==> config.mk <==
export PLATFORM = ihp-sg13g2
export DESIGN_NAME = uart_rx
export DESIGN_NICKNAME = d
export VERILOG_FILES = /design/src/rtl/uart_pkg.sv /design/src/rtl/rx_sync.sv /design/src/rtl/uart_rx.sv
export SDC_FILE = /design/constraint.sdc
export NUM_CORES = 1
export LEC_CHECK = 0
export ABC_AREA = 1
export BUFFER_PORTS_ARGS = -buffer_cell sg13g2_buf_2
export CAP_MARGIN = 20
export CORE_MARGIN = 20
export CORE_UTILIZATION = 49
export DETAILED_ROUTE_END_ITERATION = 8
export PLACE_DENSITY = 0.68
export SYNTH_ARGS = -nofsm -noshare
export SYNTH_HDL_FRONTEND = slang
export SYNTH_SLANG_ARGS = --single-unit
==> constraint.sdc <==
create_clock -name clk -period 3 [get_ports clk]
set_input_delay 0.15 -clock clk [delete_from_list [all_inputs] [get_ports clk]]
set_output_delay 0.15 -clock clk [all_outputs]
set_load 0.05 [all_outputs]
==> src/rtl/uart_pkg.sv <==
// Shared UART definitions: receiver/transmitter state encoding and baud divisor math.
package uart_pkg;

  typedef enum logic [1:0] {
    ST_IDLE  = 2'd0,
    ST_START = 2'd1,
    ST_DATA  = 2'd2,
    ST_STOP  = 2'd3
  } uart_state_e;

  function automatic int uart_div(input int f, input int baud);
    return f / baud;
  endfunction

  function automatic int uart_half(input int f, input int baud);
    return (f / baud) / 2;
  endfunction

endpackage

==> src/rtl/rx_sync.sv <==
// Two-flop synchronizer for the asynchronous serial line; resets to the idle level.
module rx_sync (
  input  logic clk,
  input  logic rst,
  input  logic d,
  output logic q
);

  logic meta_q, meta_d;
  logic sync_q, sync_d;

  always_comb begin
    meta_d = d;
    sync_d = meta_q;
  end

  always_ff @(posedge clk) begin
    if (rst) begin
      meta_q <= 1'b1;
      sync_q <= 1'b1;
    end else begin
      meta_q <= meta_d;
      sync_q <= sync_d;
    end
  end

  assign q = sync_q;

endmodule

==> src/rtl/uart_rx.sv <==
// 8N1 UART receiver: start-bit qualification at half a bit, mid-bit sampling of data and stop.
module uart_rx
  import uart_pkg::*;
#(
  parameter int BAUD = 115200,
  parameter int F    = 50000000
) (
  input  logic       clk,
  input  logic       rst,
  input  logic       rx,
  output logic [7:0] data,
  output logic       valid,
  output logic       ferr,
  output logic       busy
);

  localparam int DIV   = uart_div(F, BAUD);
  localparam int HALF  = uart_half(F, BAUD);
  localparam int CNT_W = $clog2(DIV);

  generate
    if (DIV < 4) begin : g_bad_div
      $error("uart_rx: F/BAUD must be at least 4");
    end
  endgenerate

  localparam logic [CNT_W-1:0] HALF_M1 = CNT_W'(HALF - 1);
  localparam logic [CNT_W-1:0] DIV_M1  = CNT_W'(DIV - 1);

  logic rxs;

  rx_sync u_rx_sync (
    .clk (clk),
    .rst (rst),
    .d   (rx),
    .q   (rxs)
  );

  uart_state_e      state_q, state_d;
  logic [CNT_W-1:0] cnt_q, cnt_d;
  logic [2:0]       idx_q, idx_d;
  logic [7:0]       shift_q, shift_d;
  logic [7:0]       data_q, data_d;
  logic             valid_q, valid_d;
  logic             ferr_q, ferr_d;
  logic             tick_half, tick_full;

  assign tick_half = (cnt_q == HALF_M1);
  assign tick_full = (cnt_q == DIV_M1);

  always_comb begin
    state_d = state_q;
    cnt_d   = cnt_q + 1'b1;
    idx_d   = idx_q;
    shift_d = shift_q;
    data_d  = data_q;
    valid_d = 1'b0;
    ferr_d  = 1'b0;
    unique case (state_q)
      ST_IDLE: begin
        cnt_d = '0;
        if (!rxs) state_d = ST_START;
      end
      ST_START: begin
        // A start bit that is gone by its midpoint is treated as a line glitch.
        if (tick_half) begin
          cnt_d = '0;
          if (rxs) begin
            state_d = ST_IDLE;
          end else begin
            state_d = ST_DATA;
            idx_d   = 3'd0;
          end
        end
      end
      ST_DATA: begin
        if (tick_full) begin
          cnt_d   = '0;
          shift_d = {rxs, shift_q[7:1]};
          idx_d   = idx_q + 1'b1;
          if (idx_q == 3'd7) state_d = ST_STOP;
        end
      end
      ST_STOP: begin
        // Leaving at mid-stop-bit lets a following start edge be caught with no idle gap.
        if (tick_full) begin
          cnt_d   = '0;
          state_d = ST_IDLE;
          if (rxs) begin
            data_d  = shift_q;
            valid_d = 1'b1;
          end else begin
            ferr_d  = 1'b1;
          end
        end
      end
      default: begin
        state_d = ST_IDLE;
        cnt_d   = '0;
      end
    endcase
  end

  always_ff @(posedge clk) begin
    if (rst) begin
      state_q <= ST_IDLE;
      cnt_q   <= '0;
      idx_q   <= 3'd0;
      shift_q <= 8'h00;
      data_q  <= 8'h00;
      valid_q <= 1'b0;
      ferr_q  <= 1'b0;
    end else begin
      state_q <= state_d;
      cnt_q   <= cnt_d;
      idx_q   <= idx_d;
      shift_q <= shift_d;
      data_q  <= data_d;
      valid_q <= valid_d;
      ferr_q  <= ferr_d;
    end
  end

  assign data  = data_q;
  assign valid = valid_q;
  assign ferr  = ferr_q;
  assign busy  = (state_q != ST_IDLE);

endmodule

==> out/summary.json, run 1 <==
{
  "run_status": {"value": "finished, final reports clean"},
  "clock-sinks": {"value": 34},
  "n_fill_cell": {"value": 343},
  "place.port_buffers": {"value": 13},
  "final_net_count": {"value": 264},
  "synth.top_cells.by_area": {"value": "dfrbpq_1, nand2_1, a21oi_1"},
  "pins_over_their_fanout_limit": {"value": 0},
  "worst_slew_pin_slew": {"value": 0.163, "unit": "ns"},
  "reg2regPathDepth": {"value": 10},
  "synth_top_flop_cell": {"value": "dfrbpq_1"},
  "cts-root-buf": {"value": "buf_4"},
  "gp_routability_congestion": {"value": 0.465},
  "critical_path.slowest_cell": {"value": "dfrbpq_1"},
  "vdd_drop_max": {"value": 2520, "unit": "uV"},
  "timing_worst_setup_path_type": {"value": "register to register"},
  "syn_avg_cell_area": {"value": 15.5, "unit": "um2"},
  "clk_pin_slew_worst_paths": {"value": 0.04, "unit": "ns"},
  "viasPerCell": {"value": 5.09},
  "postCtsResizedCells": {"value": 0},
  "num_tap_cells": {"value": 0},
  "die_width": {"value": 120, "unit": "um"},
  "flow.area_growth_from_synthesis": {"value": 16.2, "unit": "%"},
  "mappedNetlistArea": {"value": 0.00311, "unit": "mm2"},
  "number_of_antenna_violations_at_the_first_check_in_global_routing": {"value": 0},
  "maximum_operating_frequency": {"value": 742, "unit": "MHz"},
  "hold_path_depth": {"value": 2},
  "yosysSeqAreaShare": {"value": 53.6, "unit": "%"},
  "drt.antenna.violating_nets": {"value": 0},
  "dr_total_vias": {"value": 1348},
  "final-setup-viol-count": {"value": 0},
  "critical_path.max_fanout": {"value": 8},
  "synth-warning-count": {"value": 1},
  "arrival_time_of_data_at_the_critical_path_endpoint": {"value": 1.44, "unit": "ns"},
  "routed_wirelength": {"value": 4520, "unit": "um"},
  "critPathCaptureType": {"value": "register"},
  "rsz_0062_raised_after_global_routing": {"value": "false"},
  "crit_required": {"value": 3.09, "unit": "ns"},
  "dp.final_hpwl": {"value": 3570, "unit": "um"},
  "io-pin-count": {"value": 14},
  "detail_route.first_pass.iterations": {"value": 4},
  "drt_iter0_markers": {"value": 52},
  "skew": {"value": 0.00716, "unit": "ns"},
  "report.final.slew_viol_count": {"value": 0},
  "start_util": {"value": 51.9, "unit": "%"},
  "drc_markers": {"value": 0},
  "final_hold_viol_count": {"value": 0},
  "netlist_instances": {"value": 201},
  "most-common-layout-cells": {"value": "dfrbpq_1, tiehi, nand2_1"},
  "rows": {"value": 20},
  "worstHoldPathType": {"value": "input pin to register"},
  "grt_util_all_layers": {"value": 4.97, "unit": "%"},
  "detail_route.wl_per_cell": {"value": 17.0, "unit": "um"},
  "clock_latency_late_sink": {"value": 0.22, "unit": "ns"},
  "final-instance-count-excl-fill": {"value": 265},
  "floorplan.die_area": {"value": 0.0143, "unit": "mm2"},
  "first_pass_grt_wire_length": {"value": 7730, "unit": "um"},
  "grt_max_degree": {"value": 9},
  "setup_tns": {"value": 0, "unit": "ns"},
  "clock_path_buffers": {"value": 2},
  "finalCriticalPeriod": {"value": 1.35, "unit": "ns"},
  "holdBufCountCts": {"value": 0},
  "grt-ovfl-total": {"value": 0},
  "synth_top_cell_by_area": {"value": "dfrbpq_1"},
  "maxCapViolations": {"value": 0},
  "slew_headroom": {"value": 93.5, "unit": "%"},
  "timing.critical_path.slowest_cell_delay": {"value": 0.24, "unit": "ns"},
  "placed_cells_incl_taps": {"value": 250},
  "first_global_vias": {"value": 1350},
  "timing.final.crit_share": {"value": 44.9, "unit": "%"},
  "postSynthRegisterBits": {"value": 34},
  "antenna_cells_inserted": {"value": 0},
  "crit_chain": {"value": "inv_2 > nor3_2 > nand2_2 > nor2b_2 > nand2_2 > nor2_2 > buf_1 > buf_1 > a21oi_1 > nor2_1"},
  "worst_hold_slack": {"value": 0.0939, "unit": "ns"},
  "postCtsSetupRepairBufs": {"value": 0},
  "design.core.area": {"value": 0.00599, "unit": "mm2"},
  "power_leakage": {"value": 156, "unit": "nW"},
  "fraction_of_layout_cells_with_a_size_suffix_above_1": {"value": 15.5, "unit": "%"},
  "power_per_cell_area": {"value": 276, "unit": "mW/mm2"},
  "yosysUniqueCellTypes": {"value": 27},
  "worst_setup_path_start_kind": {"value": "register"},
  "cts_inserted_buffers": {"value": 9},
  "vertical_die_dimension": {"value": 120, "unit": "um"},
  "cts_tree": {"value": "built"},
  "clock_tree.htree_level_count": {"value": 3},
  "synth_top_area_share": {"value": 53.6, "unit": "%"}
}
-- worst paths after layout --
path / from / endpoint / slack (ns)
setup reg to reg: cnt_q[5]$_SDFF_PP0_ / data[5]$_SDFFE_PP0P_ / 1.65
hold reg to reg: u_rx_sync.meta_q$_SDFF_PP1_ / u_rx_sync.q$_SDFF_PP1_ / 0.28
setup / recovery: cnt_q[5]$_SDFF_PP0_ / data[5]$_SDFFE_PP0P_ / 1.65
hold / removal: rx / u_rx_sync.meta_q$_SDFF_PP1_ / 0.09
-- per-layer routing --
layer / GRT usage, % / wire, um / vias up / share of wire (%)
Metal5: 0 / 0 / - / 0
Metal1: - / - / 775 / -
Metal3: 7.74 / 2000 / 14 / 44
Metal2: 12.8 / 2430 / 559 / 54
Metal4: 0 / 88 / 0 / 1.9
-- cell families (layout without fill, tap and decap cells) --
family,after synthesis,in the layout,share of synthesized area [%]
flops,34,34,53.6
simple gates,99,99,27.2
buf+inv,31,62,7.42
xor+xnor,2,2,0.935
compound gates,34,34,10.6
other cells,1,34,0.234
-- synth_stat cells (3+ instances only) --
| library cell | number |
|---|---|
| a21oi_1 | 21 |
| dfrbpq_1 | 34 |
| nand2_1 | 30 |
| inv_1 | 21 |
| nor3_1 | 9 |
| nand3_1 | 17 |
| inv_2 | 3 |
| a21oi_2 | 3 |
| o21ai_1 | 8 |
| nand2b_1 | 3 |
| nor2_2 | 4 |
| nor2_1 | 23 |
| nand2_2 | 5 |
| buf_4 | 3 |
-- per-stage QoR --
stage | power, W | util, % | setup WS, ns | instance area (um2)
3_3_place_gp | 0.000781 | 57.5 | 1.69 | 3450
2_1_floorplan | 0.000751 | - | 2.00 | 3350
3_5_place_dp | 0.000779 | 57.5 | 1.67 | 3450
6_report | 0.000996 | 60.3 | 1.65 | 3610
4_1_cts | 0.00100 | 60.3 | 1.65 | 3610
5_1_grt | 0.00104 | 60.3 | 1.53 | 3610
-- flip-flops by register name, indices dropped and copies added, names as in the netlist --
signal,count
cnt_q,9
data,8
shift_q,8
idx_q,3
state_q,2
ferr,1
u_rx_sync.meta_q,1
u_rx_sync.q,1
valid,1
-- power by group --
group          switching, W  internal, W  total [W]
Sequential        0.0000134     0.000632   0.000645
Combinational     0.0000889    0.0000398   0.000129
Clock              0.000106     0.000116   0.000222
Total              0.000208     0.000787   0.000996
-- worst max-delay path: cells and delay by family (launching register included) --
kind / cells / cell delay (ns)
simple gates: 6 / 0.46
compound gates: 1 / 0.10
flops: 1 / 0.24
buf+inv: 3 / 0.41
-- cell type report --
cell class / count / area [um2] / share of cell area (%)
clock buffer: 9 / 131 / 3.62
clock inverter: 6 / 32.7 / 0.905
inverter: 25 / 147 / 4.07
multi-input combinational: 135 / 1200 / 33.3
sequential: 34 / 1670 / 46.2
tie: 34 / 247 / 6.84
timing repair buffer: 22 / 183 / 5.08
(Power assumes the default switching activity.)
==> inputs of run 2 (changes only) <==
--- a/config.mk
+++ b/config.mk
@@ -11,7 +11,7 @@
 export CORE_MARGIN = 20
 export CORE_UTILIZATION = 49
 export DETAILED_ROUTE_END_ITERATION = 8
-export PLACE_DENSITY = 0.68
+export PLACE_DENSITY = 0.71
 export SYNTH_ARGS = -nofsm -noshare
 export SYNTH_HDL_FRONTEND = slang
 export SYNTH_SLANG_ARGS = --single-unit
==> constraint.sdc (replaced) <==
create_clock -name clk -period 1.1 [get_ports clk]
set_input_delay 0.055 -clock clk [delete_from_list [all_inputs] [get_ports clk]]
set_output_delay 0.055 -clock clk [all_outputs]
set_load 0.05 [all_outputs]
==> run 2 against run 1 <==
  * Design area grew 5.3%
  * Largest power group unchanged
  * Hold slack got worse by 0.070 ns
  * First-iteration DRC count is 29% higher
  * Power rose to 2.8 times the previous value
  * Utilization grew 3.2 points
  * Die area stayed put
  * Non-clock buffer count grew 15
==> out/summary.json, run 2 (synthesis results as in run 1) <==
{
  "r2r_slack": {"value": 0.04, "unit": "ns", "change": "-1.61 ns"},
  "clock_latency_late_sink": {"value": 0.22, "unit": "ns", "change": "about the same"},
  "seqPwrFrac": {"value": 63.8, "unit": "%", "change": "-1.0 points"},
  "final_common_cell": {"value": "tiehi"},
  "grt_util_all_layers": {"value": 5.04, "unit": "%", "change": "+0.073 points"},
  "power_frac_clock": {"value": 22.0, "unit": "%", "change": "-0.3 points"},
  "most-common-layout-cells": {"value": "tiehi, inv_1, nand2_1"},
  "clock_path_buffers": {"value": 2, "change": "unchanged"},
  "worst_setup_path_start_kind": {"value": "register"},
  "cts_inserted_buffers": {"value": 9, "change": "unchanged"},
  "first_global_vias": {"value": 1461, "change": "+8.2%"},
  "floorplan.die_area": {"value": 0.0143, "unit": "mm2", "change": "unchanged"},
  "place_area": {"value": 0.00351, "unit": "mm2", "change": "+1.8%"},
  "start_util": {"value": 51.9, "unit": "%", "change": "unchanged"},
  "die_width": {"value": 120, "unit": "um", "change": "unchanged"},
  "fraction_of_layout_cells_with_a_size_suffix_above_1": {"value": 21.1, "unit": "%", "change": "+5.6 points"},
  "critical-path-top-cell-by-count": {"value": "nand2_2"},
  "power.share.switching": {"value": 21.3, "unit": "%", "change": "+0.37 points"},
  "number_of_antenna_violations_at_the_first_check_in_global_routing": {"value": 0, "change": "unchanged"},
  "maximum_operating_frequency": {"value": 943, "unit": "MHz", "change": "+27%"},
  "rsz_0062_raised_after_global_routing": {"value": "true"},
  "power_per_cell_area": {"value": 727, "unit": "mW/mm2", "change": "+160%"},
  "grt_max_degree": {"value": 9, "change": "unchanged"},
  "io-pin-count": {"value": 14, "change": "unchanged"},
  "pins_over_their_fanout_limit": {"value": 0, "change": "unchanged"},
  "final_net_count": {"value": 279, "change": "+5.7%"},
  "antenna_cells_inserted": {"value": 0, "change": "unchanged"},
  "cts-root-buf": {"value": "buf_4"},
  "critical_path.max_fanout": {"value": 7, "change": "-1"},
  "reg2regPathDepth": {"value": 10, "change": "unchanged"},
  "final-setup-viol-count": {"value": 0, "change": "unchanged"},
  "viasPerCell": {"value": 5.08, "change": "-0.23%"},
  "critical_path.slowest_cell": {"value": "dfrbpq_2"},
  "p_sw": {"value": 0.000588, "unit": "W", "change": "+180%"},
  "power.internal": {"value": 0.00217, "unit": "W", "change": "+180%"},
  "detail_route.wl_per_cell": {"value": 17.5, "unit": "um", "change": "+2.8%"},
  "power_leakage": {"value": 148, "unit": "nW", "change": "-5.5%"},
  "drt.antenna.violating_nets": {"value": 0, "change": "unchanged"},
  "hold_path_depth": {"value": 2, "change": "unchanged"},
  "layout.area.seq": {"value": 0.00168, "unit": "mm2", "change": "+1.1%"},
  "maxCapViolations": {"value": 0, "change": "unchanged"},
  "dp.final_hpwl": {"value": 3700, "unit": "um", "change": "+3.5%"},
  "layout.cell_area.non_filler": {"value": 0.00380, "unit": "mm2", "change": "+5.3%"},
  "timing_worst_setup_path_type": {"value": "register to register"},
  "timing.critical_path.slowest_cell_delay": {"value": 0.23, "unit": "ns", "change": "about the same"},
  "final_hold_viol_count": {"value": 0, "change": "unchanged"},
  "run_status": {"value": "finished, final reports clean"},
  "dr_total_vias": {"value": 1421, "change": "+5.4%"},
  "routed_wirelength": {"value": 4900, "unit": "um", "change": "+8.6%"},
  "slew_headroom": {"value": 93.3, "unit": "%", "change": "-0.17 points"},
  "cts_tree": {"value": "built"},
  "gp_routability_congestion": {"value": 0.457, "change": "-1.8%"},
  "r2r-start": {"value": "cnt_q[0]$_SDFF_PP0_"},
  "multi_input_gate_area_in_the_final_layout": {"value": 0.00122, "unit": "mm2", "change": "+1.2%"},
  "timing.final.crit_share": {"value": 96.4, "unit": "%", "change": "+51 points"},
  "skew": {"value": 0.00327, "unit": "ns", "change": "-0.00389 ns"},
  "end_point_of_the_worst_hold_path": {"value": "cnt_q[7]$_SDFF_PP0_"},
  "crit_chain": {"value": "nand2_2 > nor2_2 > nand2_2 > nor2b_2 > nand2_2 > nor2_2 > buf_8 > nand3_1 > nand2_1 > nor2_1"},
  "arrival_time_of_data_at_the_critical_path_endpoint": {"value": 1.17, "unit": "ns", "change": "-0.27 ns"},
  "place.port_buffers": {"value": 13, "change": "unchanged"},
  "clk_pin_slew_worst_paths": {"value": 0.04, "unit": "ns", "change": "about the same"},
  "number_of_flip_flops_under_the_largest_register_name": {"value": 9, "change": "unchanged"},
  "design.core.area": {"value": 0.00599, "unit": "mm2", "change": "unchanged"},
  "first_pass_grt_wire_length": {"value": 7980, "unit": "um", "change": "+3.3%"},
  "rows": {"value": 20, "change": "unchanged"},
  "setup.worst_path.start": {"value": "cnt_q[0]$_SDFF_PP0_"},
  "crit_required": {"value": 1.21, "unit": "ns", "change": "-1.88 ns"},
  "n_fill_cell": {"value": 342, "change": "-0.29%"},
  "clock-sinks": {"value": 34, "change": "unchanged"},
  "final-instance-count-excl-fill": {"value": 280, "change": "+5.7%"},
  "worst_slew_pin_slew": {"value": 0.167, "unit": "ns", "change": "+0.00427 ns"},
  "finalCriticalPeriod": {"value": 1.06, "unit": "ns", "change": "-0.287 ns"},
  "drt_iter0_markers": {"value": 67, "change": "+29%"},
  "vdd_drop_max": {"value": 5630, "unit": "uV", "change": "+120%"},
  "top_register": {"value": "cnt_q"},
  "part_of_the_power_in_combinational_logic": {"value": 14.3, "unit": "%", "change": "+1.4 points"},
  "report.final.slew_viol_count": {"value": 0, "change": "unchanged"},
  "hold_path.startpoint": {"value": "rst"},
  "clock_tree.htree_level_count": {"value": 3, "change": "unchanged"},
  "vertical_die_dimension": {"value": 120, "unit": "um", "change": "unchanged"},
  "placed_cells_incl_taps": {"value": 257, "change": "+2.8%"},
  "critPathCaptureType": {"value": "register"},
  "worstHoldPathType": {"value": "input pin to register"},
  "post-layout-total-power": {"value": 0.00276, "unit": "W", "change": "+180%"},
  "num_tap_cells": {"value": 0, "change": "unchanged"},
  "detail_route.first_pass.iterations": {"value": 4, "change": "unchanged"},
  "flow.area_growth_from_synthesis": {"value": 22.4, "unit": "%"},
  "grt-ovfl-total": {"value": 0, "change": "unchanged"},
  "drc_markers": {"value": 0, "change": "unchanged"},
  "reg2reg_to": {"value": "data[0]$_SDFFE_PP0P_"}
}
run 2: changes by cell type in the layout (fill, tap and decap cells not counted), sizes merged:
cell         before  now
buf              31   45
dlygate4sd3       0    1
run 2: power groups by stage:
stage | logic [W] | registers (W) | clock network [W]
floorplan | 0.000278 | 0.00177 | 0
global placement | 0.000374 | 0.00177 | 0
detailed placement | 0.000376 | 0.00177 | 0
CTS | 0.000380 | 0.00175 | 0.000629
global route | 0.000434 | 0.00176 | 0.000679
finish | 0.000394 | 0.00176 | 0.000607
run 2: worst max-delay path, delay by kind of cell (launching register included):
kind / cells / cell delay (ns)
DFF: 1 / 0.23
and+or+nand+nor: 9 / 0.60
buffers and inverters: 1 / 0.12
run 2: worst max path at each step:
stage / cells past startpoint / endpoint
2_1_floorplan: 10 / data[5]$_SDFFE_PP0P_
3_3_place_gp: 10 / data[4]$_SDFFE_PP0P_
3_5_place_dp: 10 / data[0]$_SDFFE_PP0P_
4_1_cts: 10 / data[0]$_SDFFE_PP0P_
5_1_grt: 8 / idx_q[2]$_SDFFE_PP0P_
6_report: 10 / data[0]$_SDFFE_PP0P_
run 2: area by class of cell:
type	instances	area share (%)
tie	34	6.49
inverter	25	3.87
clock inverter	6	0.859
multi-input combinational	135	32.0
timing repair buffer	37	9.02
clock buffer	9	3.44
sequential	34	44.3
run 2: per-stage QoR:
stage | utilization [%] | hold WS (ns) | setup TNS, ns | setup WS [ns]
global placement | 58.6 | 0.220 | 0 | 0.0591
global route | 63.5 | 0.0141 | -0.554 | -0.0718
CTS | 61.6 | 0.0186 | 0 | 0.0204
finish | 63.5 | 0.0236 | 0 | 0.0393
floorplan | - | 0.113 | 0 | 0.103
detailed placement | 58.6 | 0.224 | 0 | 0.0358
run 2: routing by layer:
layer   global-route usage, %  vias up  share of wire (%)  wire length (um)
Metal2                   12.9      609                 58              2840
Metal1                      -      798                  -                 -
Metal5                      0        -                  0                 0
Metal3                   7.92       14                 41              1990
Metal4                      0        0                1.4                69
run 2: timing repair:
item / 4_1_cts / 5_1_grt
gates resized for setup: 0 / 19
endpoints found under the setup margin: 0 / 24
hold endpoints to repair: 1 / 0
hold buffers: 1 / 0
setup buffers: 0 / 7
==> inputs of run 3 (changes only) <==
--- a/config.mk
+++ b/config.mk
@@ -5,7 +5,6 @@
 export SDC_FILE = /design/constraint.sdc
 export NUM_CORES = 1
 export LEC_CHECK = 0
-export ABC_AREA = 1
 export BUFFER_PORTS_ARGS = -buffer_cell sg13g2_buf_2
 export CAP_MARGIN = 20
 export CORE_MARGIN = 20
==> run 3 against run 2 <==
  * Flip-flop and latch count did not move
  * Worst setup slack improved by 0.019 ns
  * Synthesized cell count fell by 6.5%
  * Highest routed layer unchanged
  * Sequential power fell by 3%
  * Fmax rose by 1.8%
  * Non-clock buffer count rose by 4
==> out/summary.json, run 3 <==
{
  "drc_markers": {"value": 0, "change": "unchanged"},
  "worst_slew_pin_slew": {"value": 0.231, "unit": "ns", "change": "+0.0635 ns"},
  "crit_required": {"value": 1.21, "unit": "ns", "change": "about the same"},
  "arrival_time_of_data_at_the_critical_path_endpoint": {"value": 1.15, "unit": "ns", "change": "-0.02 ns"},
  "multi_input_gate_area_in_the_final_layout": {"value": 0.00143, "unit": "mm2", "change": "+17%"},
  "floorplan.die_area": {"value": 0.0149, "unit": "mm2", "change": "+3.9%"},
  "first_global_vias": {"value": 1536, "change": "+5.1%"},
  "clock-sinks": {"value": 34, "change": "unchanged"},
  "n_fill_cell": {"value": 335, "change": "-2.0%"},
  "postSynthRegisterBits": {"value": 34, "change": "unchanged"},
  "pins_over_their_fanout_limit": {"value": 0, "change": "unchanged"},
  "vertical_die_dimension": {"value": 122, "unit": "um", "change": "+1.9%"},
  "final_util": {"value": 63.1, "unit": "%", "change": "-0.43 points"},
  "grt-ovfl-total": {"value": 0, "change": "unchanged"},
  "syn_avg_cell_area": {"value": 17.5, "unit": "um2", "change": "+13%"},
  "worstHoldPathType": {"value": "input pin to register"},
  "worst_hold_slack": {"value": 0.153, "unit": "ns", "change": "+0.130 ns"},
  "die_width": {"value": 122, "unit": "um", "change": "+1.9%"},
  "io-pin-count": {"value": 14, "change": "unchanged"},
  "synth_top_area_share": {"value": 50.7, "unit": "%", "change": "-3.0 points"},
  "finalCriticalPeriod": {"value": 1.04, "unit": "ns", "change": "-0.0188 ns"},
  "critical_path.slowest_cell": {"value": "dfrbpq_1"},
  "clock_path_buffers": {"value": 2, "change": "unchanged"},
  "number_of_antenna_violations_at_the_first_check_in_global_routing": {"value": 0, "change": "unchanged"},
  "synth-warning-count": {"value": 1, "change": "unchanged"},
  "power_per_cell_area": {"value": 613, "unit": "mW/mm2", "change": "-16%"},
  "reg2regPathDepth": {"value": 5, "change": "-5"},
  "worst_setup_path_start_kind": {"value": "register"},
  "critPathCaptureType": {"value": "register"},
  "synth_top_flop_cell": {"value": "dfrbpq_1"},
  "design.core.area": {"value": 0.00617, "unit": "mm2", "change": "+3.0%"},
  "netlist_instances": {"value": 188, "change": "-6.5%"},
  "clk_pin_slew_worst_paths": {"value": 0.04, "unit": "ns", "change": "about the same"},
  "top_register": {"value": "cnt_q"},
  "synth_most_common_cell": {"value": "dfrbpq_1"},
  "most-common-layout-cells": {"value": "tiehi, dfrbpq_1, buf_1"},
  "maxCapViolations": {"value": 0, "change": "unchanged"},
  "place.port_buffers": {"value": 13, "change": "unchanged"},
  "synth.top_cells.by_area": {"value": "dfrbpq_1, mux2_1, nor2b_1"},
  "timing_worst_setup_path_type": {"value": "register to register"},
  "dp.final_hpwl": {"value": 4080, "unit": "um", "change": "+10%"},
  "timing.critical_path.slowest_cell_delay": {"value": 0.22, "unit": "ns", "change": "about the same"},
  "flow.area_growth_from_synthesis": {"value": 18.3, "unit": "%"},
  "run_status": {"value": "finished, final reports clean"},
  "vdd_drop_max": {"value": 3390, "unit": "uV", "change": "-40%"},
  "detail_route.first_pass.iterations": {"value": 4, "change": "unchanged"},
  "drt_iter0_markers": {"value": 72, "change": "+7.5%"},
  "num_tap_cells": {"value": 0, "change": "unchanged"},
  "critical_path.max_fanout": {"value": 7, "change": "unchanged"},
  "final-setup-viol-count": {"value": 0, "change": "unchanged"},
  "cts_inserted_buffers": {"value": 9, "change": "unchanged"},
  "path_buf_inv": {"value": 1, "change": "unchanged"},
  "start_util": {"value": 53.3, "unit": "%", "change": "+1.4 points"},
  "cts_tree": {"value": "built"},
  "slew_headroom": {"value": 90.8, "unit": "%", "change": "-2.5 points"},
  "cts-root-buf": {"value": "buf_4"},
  "timing.final.crit_share": {"value": 94.7, "unit": "%", "change": "-1.7 points"},
  "final_common_cell": {"value": "tiehi"},
  "grt_util_all_layers": {"value": 5.54, "unit": "%", "change": "+0.49 points"},
  "final_net_count": {"value": 262, "change": "-6.1%"},
  "number_of_flip_flops_under_the_largest_register_name": {"value": 9, "change": "unchanged"},
  "power_leakage": {"value": 157, "unit": "nW", "change": "+6.1%"},
  "rows": {"value": 20, "change": "unchanged"},
  "yosysSeqAreaShare": {"value": 50.7, "unit": "%", "change": "-3.0 points"},
  "layout.area.seq": {"value": 0.00167, "unit": "mm2", "change": "-0.86%"},
  "viasPerCell": {"value": 5.76, "change": "+13%"},
  "final_hold_viol_count": {"value": 0, "change": "unchanged"},
  "detail_route.wl_per_cell": {"value": 20.6, "unit": "um", "change": "+18%"},
  "skew": {"value": 0.00704, "unit": "ns", "change": "+0.00376 ns"},
  "routed_wirelength": {"value": 5410, "unit": "um", "change": "+10%"},
  "final.setup.worst_slack": {"value": 0.0581, "unit": "ns", "change": "+0.0188 ns"},
  "clock_latency_late_sink": {"value": 0.22, "unit": "ns", "change": "about the same"},
  "crit_chain": {"value": "nand2b_2 > buf_1 > nor3_1 > a221oi_1 > and2_1"},
  "clock_tree.htree_level_count": {"value": 3, "change": "unchanged"},
  "mappedNetlistArea": {"value": 0.00329, "unit": "mm2", "change": "+5.8%"},
  "hold_path_depth": {"value": 3, "change": "+1"},
  "report.final.slew_viol_count": {"value": 0, "change": "unchanged"},
  "fraction_of_layout_cells_with_a_size_suffix_above_1": {"value": 14.8, "unit": "%", "change": "-6.2 points"},
  "gp_routability_congestion": {"value": 0.464, "change": "+1.5%"},
  "yosysUniqueCellTypes": {"value": 32, "change": "+19%"},
  "maximum_operating_frequency": {"value": 960, "unit": "MHz", "change": "+1.8%"},
  "drt.antenna.violating_nets": {"value": 0, "change": "unchanged"},
  "grt_max_degree": {"value": 9, "change": "unchanged"},
  "synthTopCellsByCount": {"value": "dfrbpq_1, nor2b_1, a21oi_1, nand2_1, nand3_1"},
  "antenna_cells_inserted": {"value": 0, "change": "unchanged"},
  "first_pass_grt_wire_length": {"value": 9010, "unit": "um", "change": "+13%"},
  "path_delay_family": {"value": "simple AND/OR/NAND/NOR gates"},
  "dr_total_vias": {"value": 1514, "change": "+6.5%"},
  "synth_top_cell_by_area": {"value": "dfrbpq_1"},
  "pre_cts_slack": {"value": 0.0411, "unit": "ns", "change": "+0.00536 ns"},
  "crit_cells": {"value": 5, "change": "-5"}
}
[run 3: cell types whose count changed in the layout (fill, tap and decap cells not counted), sizes merged, moves of 8 or more]
cell / before / now
nand2: 35 / 12
nor2: 27 / 5
inv: 31 / 11
nor2b: 3 / 19
a21oi: 24 / 13
and2: 0 / 8
mux2: 0 / 8
[run 3: area by class of cell]
class | count | area share [%]
timing repair buffer | 41 | 9.14
clock inverter | 6 | 0.840
sequential | 34 | 42.9
inverter | 5 | 0.746
multi-input combinational | 134 | 36.7
tie | 34 | 6.34
clock buffer | 9 | 3.36
[run 3: worst paths after layout]
check,start,slack (ns),end
max,cnt_q[7]$_SDFF_PP0_,0.06,cnt_q[7]$_SDFF_PP0_
min,rst,0.15,idx_q[0]$_SDFFE_PP0P_
max reg2reg,cnt_q[7]$_SDFF_PP0_,0.06,cnt_q[7]$_SDFF_PP0_
min reg2reg,u_rx_sync.meta_q$_SDFF_PP1_,0.29,u_rx_sync.q$_SDFF_PP1_
[run 3: report_power, final]
part	switching [W]	total, W	internal (W)
sequential	0.0000121	0.00170	0.00169
clock	0.000300	0.000616	0.000316
combinational	0.0000443	0.0000704	0.0000261
total	0.000357	0.00238	0.00203
[run 3: tightest hold or removal path: stages]
cell and delay [ns]:
buf_2 0.07, buf_1 0.14, a221oi_1 0.06
[run 3: what timing repair did]
item / 4_1_cts / 5_1_grt
resized for setup: 0 / 6
hold buffers: 1 / 0
hold endpoints to repair: 1 / 0
endpoints found under the setup margin: 0 / 23
setup buffers: 0 / 4
[run 3: kinds of logic after synthesis]
group                  synth area share (%)
AND/OR/NAND/NOR                        26.3
other                                 0.221
XOR/XNOR                               3.53
AO/OA/AOI/OAI                          9.16
buffers and inverters                  5.74
flip-flops                             50.7
multiplexers                           4.42
[run 3: per-layer routing]
layer | wire (um) | global-route usage, % | vias to the layer above
Metal5 | 0 | 0 | -
Metal4 | 328 | 0 | 0
Metal3 | 2350 | 8.49 | 63
Metal1 | - | - | 790
Metal2 | 2730 | 14.4 | 661
[run 3: per-stage QoR]
step | instances | instance area (um2) | setup TNS, ns | power (W)
after global routing | 263 | 3890 | -0.00397 | 0.00247
after global placement | 243 | 3670 | 0 | 0.00178
after CTS | 259 | 3850 | 0 | 0.00240
after floorplan | 221 | 3530 | 0 | 0.00176
final | 263 | 3890 | 0 | 0.00238
after detailed placement | 243 | 3670 | 0 | 0.00178
